--- src/rtl/uart_pkg.sv ---
// Shared definitions for the buffered UART receiver: FSM encoding, oversampling constants, FIFO sizing.
// Pure declarations; no latency or flow-control behaviour of its own.
// No backpressure; consumers size their logic from these values.
package uart_pkg;

    localparam int OVERSAMPLE = 16;
    localparam int MID_SAMPLE = 8;

    typedef enum logic [2:0] {
        ST_IDLE,
        ST_START,
        ST_DATA,
        ST_PARITY,
        ST_STOP,
        ST_WAIT_IDLE
    } rx_state_t;

    function automatic int fifo_addr_w(input int depth);
        return (depth > 1) ? $clog2(depth) : 1;
    endfunction

endpackage

--- src/rtl/rx_fifo_fwft.sv ---
// First-word-fall-through byte FIFO with registered occupancy flags.
// Latency: a pushed byte is at head_dat, with present set, the cycle after the push edge.
// Backpressure: push while full is dropped unless a pop in the same cycle frees a slot; pop while empty is ignored.
module rx_fifo_fwft
    import uart_pkg::*;
#(
    parameter int DEPTH = 16,
    localparam int AW = fifo_addr_w(DEPTH)
) (
    input  logic       clk,
    input  logic       reset,
    input  logic       push,
    input  logic [7:0] push_dat,
    input  logic       pop,
    output logic [7:0] head_dat,
    output logic       present,
    output logic       half_full,
    output logic       full
);

    logic [7:0]    mem [DEPTH];
    logic [AW-1:0] wr_ptr;
    logic [AW-1:0] rd_ptr;
    logic [AW:0]   count;
    logic [AW:0]   count_n;
    logic          do_push;
    logic          do_pop;

    assign do_pop  = pop && (count != '0);
    // A same-cycle pop makes room, so a full FIFO still accepts the write.
    assign do_push = push && ((count != (AW+1)'(DEPTH)) || do_pop);
    assign count_n = count + (AW+1)'(do_push) - (AW+1)'(do_pop);

    always_ff @(posedge clk) begin
        if (reset) begin
            wr_ptr    <= '0;
            rd_ptr    <= '0;
            count     <= '0;
            present   <= 1'b0;
            half_full <= 1'b0;
            full      <= 1'b0;
        end else begin
            if (do_push) wr_ptr <= wr_ptr + 1'b1;
            if (do_pop)  rd_ptr <= rd_ptr + 1'b1;
            count     <= count_n;
            present   <= (count_n != '0);
            half_full <= (count_n >= (AW+1)'(DEPTH / 2));
            full      <= (count_n == (AW+1)'(DEPTH));
        end
    end

    always_ff @(posedge clk) begin
        if (do_push) mem[wr_ptr] <= push_dat;
    end

    assign head_dat = present ? mem[rd_ptr] : 8'h00;

endmodule

--- src/rtl/uart_rx_buffered.sv ---
// Buffered 8N1 RS-232 receiver (16x oversampled) feeding a FWFT FIFO; UART_RX_PARITY_EN adds an even-parity bit.
// Latency: byte readable the cycle after the stop-bit sample (~2 clk + 9.5 bit periods from the start edge).
// Backpressure: none on the line; a byte arriving while the FIFO is full is dropped and overrun_error pulses.
module uart_rx_buffered
    import uart_pkg::*;
#(
    parameter int CLKS_PER_TICK = 27,
    parameter int FIFO_DEPTH    = 16
) (
    input  logic       clk,
    input  logic       reset,
    input  logic       rs232_rx,
    input  logic       read_buffer,
    output logic [7:0] data_out,
    output logic       buffer_data_present,
    output logic       buffer_half_full,
    output logic       buffer_full,
    output logic       framing_error,
    output logic       overrun_error,
    output logic       parity_error
);

    localparam int TW = $clog2(CLKS_PER_TICK);
    localparam logic [3:0] LAST_TICK = 4'(OVERSAMPLE - 1);

    logic          rx_meta;
    logic          rx_sync;
    logic [TW-1:0] div_cnt;
    logic          tick;

    rx_state_t  state, state_n;
    logic [3:0] tick_cnt, tick_cnt_n;
    logic [2:0] bit_idx, bit_idx_n;
    logic [7:0] shift, shift_n;
    logic       push;
    logic       ferr_n;

    always_ff @(posedge clk) begin
        if (reset) begin
            rx_meta <= 1'b1;
            rx_sync <= 1'b1;
        end else begin
            rx_meta <= rs232_rx;
            rx_sync <= rx_meta;
        end
    end

    assign tick = (div_cnt == TW'(CLKS_PER_TICK - 1));

    always_ff @(posedge clk) begin
        if (reset || tick) div_cnt <= '0;
        else               div_cnt <= div_cnt + 1'b1;
    end

`ifdef UART_RX_PARITY_EN
    logic par_bad, par_bad_n;
    logic perr_n;
`endif

    always_comb begin
        state_n    = state;
        tick_cnt_n = tick_cnt;
        bit_idx_n  = bit_idx;
        shift_n    = shift;
        push       = 1'b0;
        ferr_n     = 1'b0;
`ifdef UART_RX_PARITY_EN
        par_bad_n  = par_bad;
        perr_n     = 1'b0;
`endif
        case (state)
            ST_IDLE: begin
                if (tick && !rx_sync) begin
                    state_n    = ST_START;
                    tick_cnt_n = '0;
                    bit_idx_n  = '0;
`ifdef UART_RX_PARITY_EN
                    par_bad_n  = 1'b0;
`endif
                end
            end
            ST_START: begin
                if (tick) begin
                    if (tick_cnt == 4'(MID_SAMPLE - 1)) begin
                        state_n    = rx_sync ? ST_IDLE : ST_DATA;
                        tick_cnt_n = '0;
                        bit_idx_n  = '0;
                    end else begin
                        tick_cnt_n = tick_cnt + 4'd1;
                    end
                end
            end
            ST_DATA: begin
                if (tick) begin
                    tick_cnt_n = tick_cnt + 4'd1;
                    if (tick_cnt == LAST_TICK) begin
                        shift_n   = {rx_sync, shift[7:1]};
                        bit_idx_n = bit_idx + 3'd1;
                        if (bit_idx == 3'd7) begin
`ifdef UART_RX_PARITY_EN
                            state_n = ST_PARITY;
`else
                            state_n = ST_STOP;
`endif
                            tick_cnt_n = '0;
                            bit_idx_n  = '0;
                        end
                    end
                end
            end
`ifdef UART_RX_PARITY_EN
            ST_PARITY: begin
                if (tick) begin
                    tick_cnt_n = tick_cnt + 4'd1;
                    if (tick_cnt == LAST_TICK) begin
                        par_bad_n  = ((^shift) != rx_sync);
                        state_n    = ST_STOP;
                        tick_cnt_n = '0;
                    end
                end
            end
`endif
            ST_STOP: begin
                if (tick) begin
                    tick_cnt_n = tick_cnt + 4'd1;
                    if (tick_cnt == LAST_TICK) begin
                        tick_cnt_n = '0;
                        if (!rx_sync) begin
                            // Line still low: treat as break and wait for idle before re-arming.
                            ferr_n  = 1'b1;
                            state_n = ST_WAIT_IDLE;
`ifdef UART_RX_PARITY_EN
                            perr_n  = par_bad;
`endif
                        end else begin
                            state_n = ST_IDLE;
`ifdef UART_RX_PARITY_EN
                            if (par_bad) perr_n = 1'b1;
                            else         push   = 1'b1;
`else
                            push = 1'b1;
`endif
                        end
                    end
                end
            end
            ST_WAIT_IDLE: begin
                if (tick && rx_sync) begin
                    state_n    = ST_IDLE;
                    tick_cnt_n = '0;
                    bit_idx_n  = '0;
                end
            end
            default: state_n = ST_IDLE;
        endcase
    end

    always_ff @(posedge clk) begin
        if (reset) begin
            state         <= ST_IDLE;
            tick_cnt      <= '0;
            bit_idx       <= '0;
            shift         <= '0;
            framing_error <= 1'b0;
            overrun_error <= 1'b0;
        end else begin
            state         <= state_n;
            tick_cnt      <= tick_cnt_n;
            bit_idx       <= bit_idx_n;
            shift         <= shift_n;
            framing_error <= ferr_n;
            overrun_error <= push && buffer_full && !read_buffer;
        end
    end

`ifdef UART_RX_PARITY_EN
    always_ff @(posedge clk) begin
        if (reset) begin
            par_bad      <= 1'b0;
            parity_error <= 1'b0;
        end else begin
            par_bad      <= par_bad_n;
            parity_error <= perr_n;
        end
    end
`else
    assign parity_error = 1'b0;
`endif

    rx_fifo_fwft #(.DEPTH(FIFO_DEPTH)) u_fifo (
        .clk       (clk),
        .reset     (reset),
        .push      (push),
        .push_dat  (shift),
        .pop       (read_buffer),
        .head_dat  (data_out),
        .present   (buffer_data_present),
        .half_full (buffer_half_full),
        .full      (buffer_full)
    );

endmodule

--- config.mk ---
export PLATFORM = ihp-sg13g2
export DESIGN_NAME = uart_rx_buffered
export DESIGN_NICKNAME = d
export VERILOG_FILES = /design/src/rtl/uart_pkg.sv /design/src/rtl/rx_fifo_fwft.sv /design/src/rtl/uart_rx_buffered.sv
export SDC_FILE = /design/constraint.sdc
export NUM_CORES = 1
export LEC_CHECK = 0
export BUFFER_PORTS_ARGS = -buffer_cell sg13g2_buf_2
export CORE_ASPECT_RATIO = 1.25
export CORE_MARGIN = 25
export CORE_UTILIZATION = 35
export CTS_CLUSTER_DIAMETER = 60
export DETAILED_ROUTE_END_ITERATION = 6
export GPL_TIMING_DRIVEN = 0
export PLACE_DENSITY = 0.5
export SYNTH_ARGS = -nofsm -noshare
export SYNTH_HDL_FRONTEND = slang
export SYNTH_SLANG_ARGS = --single-unit
--- constraint.sdc ---
create_clock -name clk -period 4 [get_ports clk]
set_input_delay 0.2 -clock clk [delete_from_list [all_inputs] [get_ports clk]]
set_output_delay 0.2 -clock clk [all_outputs]
set_load 0.01 [all_outputs]
==> results of run 1 <==
==> synth_stat cells, types with 10 or more instances <==
master    number  area [um^2]
nor2_1        35        254.0
o21ai_1       23        208.7
mux4_1        40         1524
nand3_1       12        108.9
buf_1         43        312.1
inv_1         16        87.09
mux2_1       130         2359
a21oi_1       24        217.7
nor3_1        13        117.9
nand2_1       40        290.3
and2_1        18        163.3
buf_4         17        246.8
dfrbpq_1     175         8573
nand2b_1      10        90.72
==> worst register-to-register path, delay by kind of cell, from the launching register on <==
kind                   cells  stage delay (ns)
buffers and inverters      2             0.26
DFF                        1             0.19
muxes                      1             0.18
and+or+nand+nor            4             1.01
==> registers in the layout (all words and copies together) (netlist names), named ones only <==
| name | flops |
|---|---|
| bit_idx | 3 |
| div_cnt | 5 |
| framing_error | 1 |
| overrun_error | 1 |
| rx_meta | 1 |
| rx_sync | 1 |
| shift | 8 |
| state | 3 |
| tick_cnt | 4 |
| u_fifo.count | 5 |
| u_fifo.full | 1 |
| u_fifo.half_full | 1 |
| u_fifo.mem | 128 |
| u_fifo.present | 1 |
| u_fifo.rd_ptr | 4 |
| u_fifo.wr_ptr | 4 |
==> cell families after synthesis <==
kind of cell / after synthesis / share of synthesized area [%]
DFF: 175 / 54.97
and+or+nand+nor: 171 / 9.865
muxes: 170 / 24.90
buffers and inverters: 87 / 5.386
AOI/OAI and AO/OA: 57 / 3.583
xor gates and xnor gates: 13 / 1.210
other: 2 / 0.09307
==> stage by stage <==
step                setup WS, ns  cells  hold WS (ns)
global placement           2.074    864        0.2811
floorplan                  2.559    849        0.2665
global route               1.373    961       0.06503
detailed placement         1.920    896        0.2756
finish                     1.544    961        0.1158
CTS                        1.506    961       0.09969
==> what timing repair did <==
item                                   in CTS  in global routing
hold buffers                                1                  0
endpoints found under the hold margin       1                  0
setup buffers                               0                  0
==> metal layers <==
metal / GRT usage, % / vias up / share of wire [%] / routed length, um
Metal5: 0 / - / 0 / 0
Metal4: 0 / 0 / 1.9 / 572
Metal3: 9.271 / 53 / 43 / 12910
Metal2: 14.99 / 2460 / 55 / 16410
Metal1: - / 2944 / - / -
==> power breakdown <==
| group | internal (mW) | switching, mW |
|---|---|---|
| Clock | 1.20 | 0.582 |
| Sequential | 2.39 | 0.00615 |
| Combinational | 0.0609 | 0.0695 |
==> cell type report <==
cell class | count | share of cell area [%]
Tie cell | 176 | 6.784
Clock buffer | 49 | 7.988
Multi-Input combinational cell | 411 | 32.76
Clock inverter | 15 | 0.4336
Timing Repair Buffer | 48 | 2.043
Sequential cell | 175 | 45.53
Buffer | 71 | 3.999
Inverter | 16 | 0.4625
==> worst paths after layout <==
path	startpoint	endpoint	slack [ns]	cells past startpoint
hold reg to reg	rx_meta	rx_sync	0.29	1
setup / recovery	register	data_out[3]	1.54	7
setup reg to reg	tick_cnt[0]	u_fifo.mem[7][2]	2.24	7
hold / removal	read_buffer	overrun_error	0.12	3
==> impl_metrics.py, run 1 <==
metrics = {
    "floorplan": {
        "die_w_um": 238.8,
        "coreArea_um2": 44100,
        "dieArea_um2": 68300,
        "start_util_pct": 35.37,
        "core.rowCount": 62,
        "die_h_um": 286.0,
        "ios": 18,
        "num_tap_cells": 0,
    },
    "run_status": {
        "outcome": "finished with violations",
        "violations": "max-fanout violations",
    },
    "detailed_routing": {
        "drt-total-wl_mm": 29.89,
        "wire_per_inst_um": 31.11,
        "firstDrtPassIters": 4,
        "antenna_left": 0,
        "avgViaCountPerCell": 5.678,
        "post-route-drc-count": 0,
        "drt_first_iter_violations": 152,
        "vias": 5457,
    },
    "worst_setup_path": {
        "arrival_ns": 2.26,
        "cp-end-kind": "primary output",
        "cp_top_family": "buffers and inverters",
        "crit_type": "register to primary output",
        "crit_fanout": 8,
        "crit_top_cell": "buf_1",
        "cp.buffers_inverters": 4,
        "crit_slowest_cell": "buf_1",
        "crit_required_ns": 3.80,
        "crit_path_start_kind": "register",
        "path_cells": "buf_1 > buf_1 > buf_1 > mux4_1 > mux4_1 > and2_1 > buf_2",
        "crit_path_max_incr_delay_ns": 0.46,
    },
    "cells_and_area": {
        "nets": 952,
        "num-fill-cells": 2596,
        "layout_common_cells": "175 x dfrbpq_1, 175 x tiehi, 130 x mux2_1, 75 x buf_1",
        "antenna_cells": 0,
        "design_area_um2": 18830,
        "regArea_um2": 8573,
        "finalCoreUtilization_pct": 42.70,
        "drive_above_1_share_pct": 10.82,
        "syn2layout_area_growth_pct": 20.73,
        "multi_input_area_um2": 6169,
    },
    "synth": {
        "netlist_area_um2": 15600,
        "syn_inst": 675,
        "synth_area_per_cell_um2": 23.11,
        "yosys_warnings": 1,
        "synthDistinctLibCells": 37,
        "synth_seq_cells": 175,
        "synth_flop_cell": "dfrbpq_1",
        "ys_seq_area_share_pct": 54.97,
    },
    "sta": {
        "final_hold_viol_count": 0,
        "period_share_pct": 61.39,
        "maxSlewHeadroom_pct": 79.57,
        "drv_fanout": 1,
        "finalClockSkew_ns": 0.01778,
        "worst_pin_slew_ns": 0.5124,
        "setup_viol": 0,
        "rsz0062_at_grt": "false",
        "finalMaxSlewViolations": 0,
        "min_period_ns": 2.456,
        "finalSetupTns_ns": 0,
        "fmax_ghz": 0.4072,
    },
    "run": {
        "maxCapViolations": 0,
    },
    "pwr": {
        "p_leak_nw": 1684,
        "power_mw": 4.306,
        "vdd_drop_max_uv": 2600,
        "power.density_nw_per_um2": 228.7,
    },
    "clock_network": {
        "cts.clk_slew.worst_paths_ns": 0.03,
        "clk_path_buf_depth": 3,
        "numCtsBuffers": 49,
        "htree_levels": 5,
        "clk_latency_ns": 0.38,
        "cts_sinks": 175,
        "cts-root-buf": "buf_8",
        "cts-resized-gates": 0,
        "cts_tree": "built",
    },
    "global_routing": {
        "gr-usage-all-layers_pct": 5.911,
        "grt_pass1_vias": 5889,
        "grt_first_pass_wirelength_mm": 44.44,
        "antenna_found_initial": 0,
        "grt_start_max_net_pins": 17,
        "overflow": 0,
    },
    "placement": {
        "dpl_cell_area_um2": 17230,
        "portBuffers": 15,
        "place_congestion": 0.4558,
        "hpwl_mm": 21.54,
    },
    "worst_hold_path": {
        "hold_path_class": "primary input to register",
    },
}
(Power assumes the default switching activity.)
==> inputs of run 2 (changes only) <==
PLACE_DENSITY = 0.52   (was 0.5)
clock period = 2.2 ns   (was 4 ns; I/O delays follow)
==> run 2 against run 1 <==
The flow still finishes with violations (max-fanout violations). Utilization grew 0.082 points. Clock skew decreased by 0.0042 ns. Clock power increased by 81%. Sequential power is 82% higher. Critical path type unchanged.
==> impl_metrics.py, run 2 (synthesized netlist as in run 1, its figures left out) <==
metrics = {
    "sta": {
        "maxSlewHeadroom_pct": 81.60,
        "finalMaxSlewViolations": 0,
        "drv_fanout": 1,
        "setup_ws_ns": 0.1533,
        "fmax_ghz": 0.4886,
        "min_period_ns": 2.047,
        "period_share_pct": 93.03,
        "setup_viol": 0,
        "finalClockSkew_ns": 0.01363,
        "final_hold_viol_count": 0,
        "worst_pin_slew_ns": 0.4614,
    },
    "worst_setup_path": {
        "arrival_ns": 1.94,
        "crit_slowest_cell": "mux4_1",
        "cp-end-kind": "primary output",
        "r2r_end": "u_fifo.mem[3][5]",
        "crit_required_ns": 2.09,
        "crit_type": "register to primary output",
        "path_cells": "buf_1 > buf_1 > buf_2 > mux4_1 > mux4_1 > and2_1 > buf_2",
        "crit_fanout": 8,
        "rr_startpoint": "u_fifo.count[3]",
        "rr_worst_depth": 10,
        "crit_path_start_kind": "register",
        "cp_top_family": "buffers and inverters",
        "cp.buffers_inverters": 4,
        "crit_path_max_incr_delay_ns": 0.31,
        "r2r_slack_ns": 0.46,
    },
    "clock_network": {
        "cts-root-buf": "buf_8",
        "cts_sinks": 175,
        "cts.clk_slew.worst_paths_ns": 0.03,
        "clk_path_buf_depth": 3,
        "postCtsSetupBuffers": 0,
        "clk_latency_ns": 0.37,
        "cts_tree": "built",
        "htree_levels": 5,
        "numCtsBuffers": 49,
    },
    "placement": {
        "portBuffers": 15,
        "hpwl_mm": 21.22,
        "place_congestion": 0.4474,
        "dpl_cell_area_um2": 17230,
        "place_inst": 896,
        "post-place-ws_ns": 0.2402,
    },
    "cells_and_area": {
        "regArea_um2": 8573,
        "antenna_cells": 0,
        "top_regs": "u_fifo.mem: 128 flops, shift: 8 flops",
        "design_area_um2": 18870,
        "syn2layout_area_growth_pct": 20.96,
        "multi_input_area_um2": 6169,
        "nets": 953,
        "drive_above_1_share_pct": 11.33,
        "num-fill-cells": 2611,
        "stdcell_count": 962,
        "layout_common_cells": "175 x dfrbpq_1, 175 x tiehi, 130 x mux2_1, 70 x buf_1",
        "top_register": "u_fifo.mem",
        "largest_register_ffs": 128,
    },
    "pwr": {
        "p_leak_nw": 1680,
        "power_mw": 7.826,
        "power.density_nw_per_um2": 414.8,
        "vdd_drop_max_uv": 7041,
    },
    "detailed_routing": {
        "wire_per_inst_um": 31.00,
        "post-route-drc-count": 0,
        "drt-total-wl_mm": 29.83,
        "drt_first_iter_violations": 213,
        "vias": 5569,
        "avgViaCountPerCell": 5.789,
        "firstDrtPassIters": 5,
        "antenna_left": 0,
    },
    "run_status": {
        "outcome": "finished with violations",
        "violations": "max-fanout violations",
    },
    "floorplan": {
        "dieArea_um2": 68300,
        "core.rowCount": 62,
        "die_h_um": 286.0,
        "die_w_um": 238.8,
        "num_tap_cells": 0,
        "start_util_pct": 35.37,
        "ios": 18,
        "coreArea_um2": 44100,
    },
    "global_routing": {
        "antenna_found_initial": 0,
        "grt_first_pass_wirelength_mm": 44.06,
        "grt_pass1_vias": 5812,
        "overflow": 0,
        "gr-usage-all-layers_pct": 5.858,
        "grt_start_max_net_pins": 17,
    },
    "worst_hold_path": {
        "hold_path_class": "primary input to register",
        "holdCritStartpoint": "reset",
        "holdPathStages": 3,
        "holdPathEnd": "framing_error",
    },
    "run": {
        "maxCapViolations": 0,
    },
}
==> run 2: cell types whose count changed in the layout (fill, tap and decap cells not counted), sizes merged <==
cell / change
dlygate4sd3: +1
==> run 2: worst reg2reg max path, stage by stage (launching register included) <==
cell	delay (ns)
dfrbpq_1	0.17
buf_4	0.07
buf_1	0.13
or4_1	0.26
nor3_1	0.21
nor4_1	0.11
and2_1	0.09
buf_1	0.10
nand3_1	0.06
buf_2	0.22
mux2_1	0.21
==> run 2: final cells by class <==
class | instances | area share, %
Sequential cell | 175 | 45.44
Multi-Input combinational cell | 411 | 32.70
Clock buffer | 49 | 7.973
Tie cell | 176 | 6.771
Buffer | 71 | 3.991
Timing Repair Buffer | 49 | 2.231
Inverter | 16 | 0.4616
Clock inverter | 15 | 0.4328
==> run 2: worst max-delay path by stage <==
stage / slack, ns / end / start / cells after the start
6_report: 0.15 / data_out[4] / register / 7
3_3_place_gp: 0.39 / data_out[3] / register / 6
3_5_place_dp: 0.24 / data_out[1] / register / 7
4_1_cts: 0.02 / data_out[1] / register / 7
5_1_grt: -0.005 / data_out[6] / register / 7
2_1_floorplan: 0.81 / u_fifo.mem[2][0] / div_cnt[2] / 9
==> run 2: timing repair <==
action                                  CTS  global route
endpoints found under the hold margin     2             0
endpoints found under the setup margin    7             6
pin swaps                                 0             0
hold buffers                              2             0
resized for setup                         5             2
==> run 2: power by group <==
| part | total (mW) | internal, mW | switching [mW] |
|---|---|---|---|
| clock | 3.23 | 2.18 | 1.05 |
| combinational | 0.241 | 0.112 | 0.129 |
| sequential | 4.35 | 4.34 | 0.0112 |
==> run 2: metrics by stage <==
step / utilization (%) / hold WS, ns / TNS [ns]
5_1_grt: 42.78 / 0.06575 / -0.004739
2_1_floorplan: - / 0.2152 / 0
4_1_cts: 42.76 / 0.04485 / 0
6_report: 42.78 / 0.07617 / 0
3_5_place_dp: 39.07 / 0.2738 / 0
3_3_place_gp: 38.54 / 0.2731 / 0
==> run 2: per-layer routing <==
metal   routed length, um  share of wire, %  vias up  track usage, %
Metal1                  -                 -     2961               -
Metal4                484               1.6        2         0.02546
Metal2              16440                55     2529           14.75
Metal5                  2            0.0067        -               0
Metal3              12890                43       77           9.251
==> inputs of run 3 (changes only) <==
CELL_PAD_IN_SITES_DETAIL_PLACEMENT = 0   (was unset)
CELL_PAD_IN_SITES_GLOBAL_PLACEMENT = 1   (was unset)
CTS_BUF_LIST = sg13g2_buf_4   (was unset)
PLACE_DENSITY = 0.59   (was 0.52)
SYNTH_HIERARCHICAL = 1   (was unset)
==> run 3 against run 2 <==
Maximum frequency increased by 5.4%. Non-clock buffer count grew 15. Sequential power down 1%. First-iteration DRC count up 17%. Die area rose by 1.7%. Synthesized area up 2.1%. Clock skew shrank 0.0042 ns. Power decreased by 23%. Synthesized cell count is 8.3% higher. Utilization fell by 1.2 points. Clock power decreased by 48%. Critical path depth up 4. The run still ends with max-fanout violations unresolved.
==> impl_metrics.py, run 3 <==
metrics = {
    "run_status": {
        "outcome": "finished with violations",
        "violations": "max-fanout violations",
    },
    "global_routing": {
        "gr-usage-metal4_pct": 0.06766,
        "grtUsagemetal3_pct": 9.277,
        "metal2_usage_pct": 15.31,
        "busiest_layer": "Metal2",
        "grt_start_max_net_pins": 17,
        "gr-usage-all-layers_pct": 6.016,
        "overflow": 0,
        "antenna_found_initial": 0,
        "grt_first_pass_wirelength_mm": 46.68,
        "grt_pass1_vias": 6356,
    },
    "worst_setup_path": {
        "crit_required_ns": 2.49,
        "crit_fanout": 8,
        "cp-end-kind": "register",
        "crit_type": "register to register",
        "arrival_ns": 2.23,
        "crit_path_start_kind": "register",
        "rr_worst_depth": 11,
    },
    "detailed_routing": {
        "avgViaCountPerCell": 5.750,
        "drt-total-wl_mm": 31.08,
        "firstDrtPassIters": 4,
        "wire_per_inst_um": 30.14,
        "vias": 5928,
        "post-route-drc-count": 0,
        "antenna_left": 0,
        "drt_first_iter_violations": 250,
    },
    "placement": {
        "place_inst": 961,
        "portBuffers": 16,
        "hpwl_mm": 22.22,
        "place_congestion": 0.4674,
    },
    "sta": {
        "finalClockSkew_ns": 0.009456,
        "worst_pin_slew_ns": 0.4589,
        "fmax_ghz": 0.5150,
        "rsz0062_at_grt": "false",
        "period_share_pct": 88.26,
        "maxSlewHeadroom_pct": 81.70,
        "drv_fanout": 1,
        "finalMaxSlewViolations": 0,
        "final_hold_viol_count": 0,
        "setup_viol": 0,
        "whs_ns": 0.2320,
        "min_period_ns": 1.942,
    },
    "cells_and_area": {
        "top_register": "u_fifo/mem",
        "nets": 1022,
        "regArea_um2": 8573,
        "top_regs": "u_fifo/mem: 128 flops, shift: 8 flops",
        "multi_input_area_um2": 6418,
        "stdcell_count": 1031,
        "layout_common_cells": "175 x dfrbpq_1, 175 x tiehi, 135 x mux2_1, 65 x buf_4, 61 x buf_1",
        "drive_above_1_share_pct": 13.39,
        "syn2layout_area_growth_pct": 16.40,
        "num-fill-cells": 2729,
        "antenna_cells": 0,
        "largest_register_ffs": 128,
    },
    "synth": {
        "synthTopCellsByArea": "dfrbpq_1 54%, mux2_1 15%, mux4_1 5.7%",
        "synth_flop_cell": "dfrbpq_1",
        "syn_inst": 731,
        "synth_area_per_cell_um2": 21.78,
        "synth_seq_cells": 175,
        "synth_top_cell_by_area": "dfrbpq_1",
        "synthMostInstantiatedCell": "dfrbpq_1",
        "ys_seq_area_share_pct": 53.84,
        "synth_top_area_share_pct": 53.84,
        "yosys_warnings": 4,
        "netlist_top_cells_count": "175 x dfrbpq_1, 135 x mux2_1, 56 x o21ai_1, 37 x nand2b_1, 32 x nand2_1",
        "synthDistinctLibCells": 40,
        "netlist_area_um2": 15920,
    },
    "floorplan": {
        "ios": 18,
        "dieArea_um2": 69460,
        "die_h_um": 288.5,
        "die_w_um": 240.8,
        "num_tap_cells": 0,
        "start_util_pct": 35.74,
        "coreArea_um2": 44550,
        "core.rowCount": 62,
    },
    "clock_network": {
        "clk_latency_ns": 0.40,
        "clk_path_buf_depth": 3,
        "cts_tree": "built",
        "htree_levels": 5,
        "cts-root-buf": "buf_4",
        "cts.clk_slew.worst_paths_ns": 0.05,
        "cts_sinks": 175,
        "numCtsBuffers": 49,
    },
    "worst_hold_path": {
        "holdPathStages": 3,
        "hold_path_class": "primary input to register",
    },
    "run": {
        "maxCapViolations": 0,
    },
    "pwr": {
        "vdd_drop_max_uv": 4498,
        "p_leak_nw": 1701,
        "power.density_nw_per_um2": 326.1,
        "power_mw": 6.045,
    },
}
-- run 3: cell types whose count changed after synthesis, moves of 7 or more --
cell,delta
buf_2,+16
nand2b_1,+27
mux4_1,-16
and3_1,+8
a22oi_1,+7
buf_1,-18
nor2b_1,+19
o21ai_1,+33
and2_1,-12
nand2_1,-8
inv_1,-10
buf_8,+7
xnor2_1,-7
-- run 3: cell families after synthesis --
| logic type | synth area share [%] |
|---|---|
| DFF | 53.84 |
| muxes | 21.13 |
| other | 0.1367 |
| and+or+nand+nor | 12.30 |
| AOI/OAI and AO/OA | 6.220 |
| xor gates and xnor gates | 0.6381 |
| buffers and inverters | 5.743 |
-- run 3: layout make-up --
class | count | share of cell area, %
buffer | 72 | 4.748
clock buffer | 49 | 3.837
clock inverter | 15 | 0.4405
inverter | 7 | 0.2154
multi-input combinational | 474 | 34.63
sequential | 175 | 46.26
tie | 176 | 6.892
timing repair buffer | 63 | 2.986
-- run 3: repair_timing --
item	4_1_cts	5_1_grt
hold endpoints to repair	7	0
pin swaps	2	2
resized for setup	6	9
endpoints found under the setup margin	23	86
gates cloned	0	0
hold buffers	3	0
setup buffers	2	1
-- run 3: metal layers --
layer / vias up / wire [um]
Metal1: 3180 / -
Metal2: 2697 / 17040
Metal3: 51 / 13100
Metal4: 0 / 947
Metal5: - / 0
-- run 3: path summary, 6_finish.rpt --
kind / to / slack (ns) / from
max: u_fifo/mem[6][3] / 0.26 / state[2]
min: rx_meta / 0.23 / rs232_rx
max reg2reg: u_fifo/mem[6][3] / 0.26 / state[2]
min reg2reg: overrun_error / 0.29 / u_fifo/full
-- run 3: stage by stage --
stage	cell area (um^2)	util, %	setup slack [ns]	TNS, ns
detailed placement	17620	39.56	-0.05805	-0.4322
CTS	18500	41.52	0.02837	0
global route	18530	41.61	0.03049	0
finish	18530	41.61	0.2583	0
global placement	17320	38.89	0.1332	0
floorplan	17180	-	0.5812	0
-- run 3: critical path, cell delays in order (launching register included) --
cell      delay [ns]
dfrbpq_1        0.21
buf_8           0.08
buf_1           0.15
and3_1          0.22
and3_2          0.20
buf_8           0.09
buf_2           0.11
nand3_1         0.09
buf_2           0.12
nor4_1          0.13
buf_4           0.22
mux2_1          0.19
-- run 3: where the power goes --
group	internal [mW]	switching, mW	total [mW]
clock	0.836	0.829	1.67
sequential	4.29	0.00431	4.30
combinational	0.0212	0.0602	0.0815
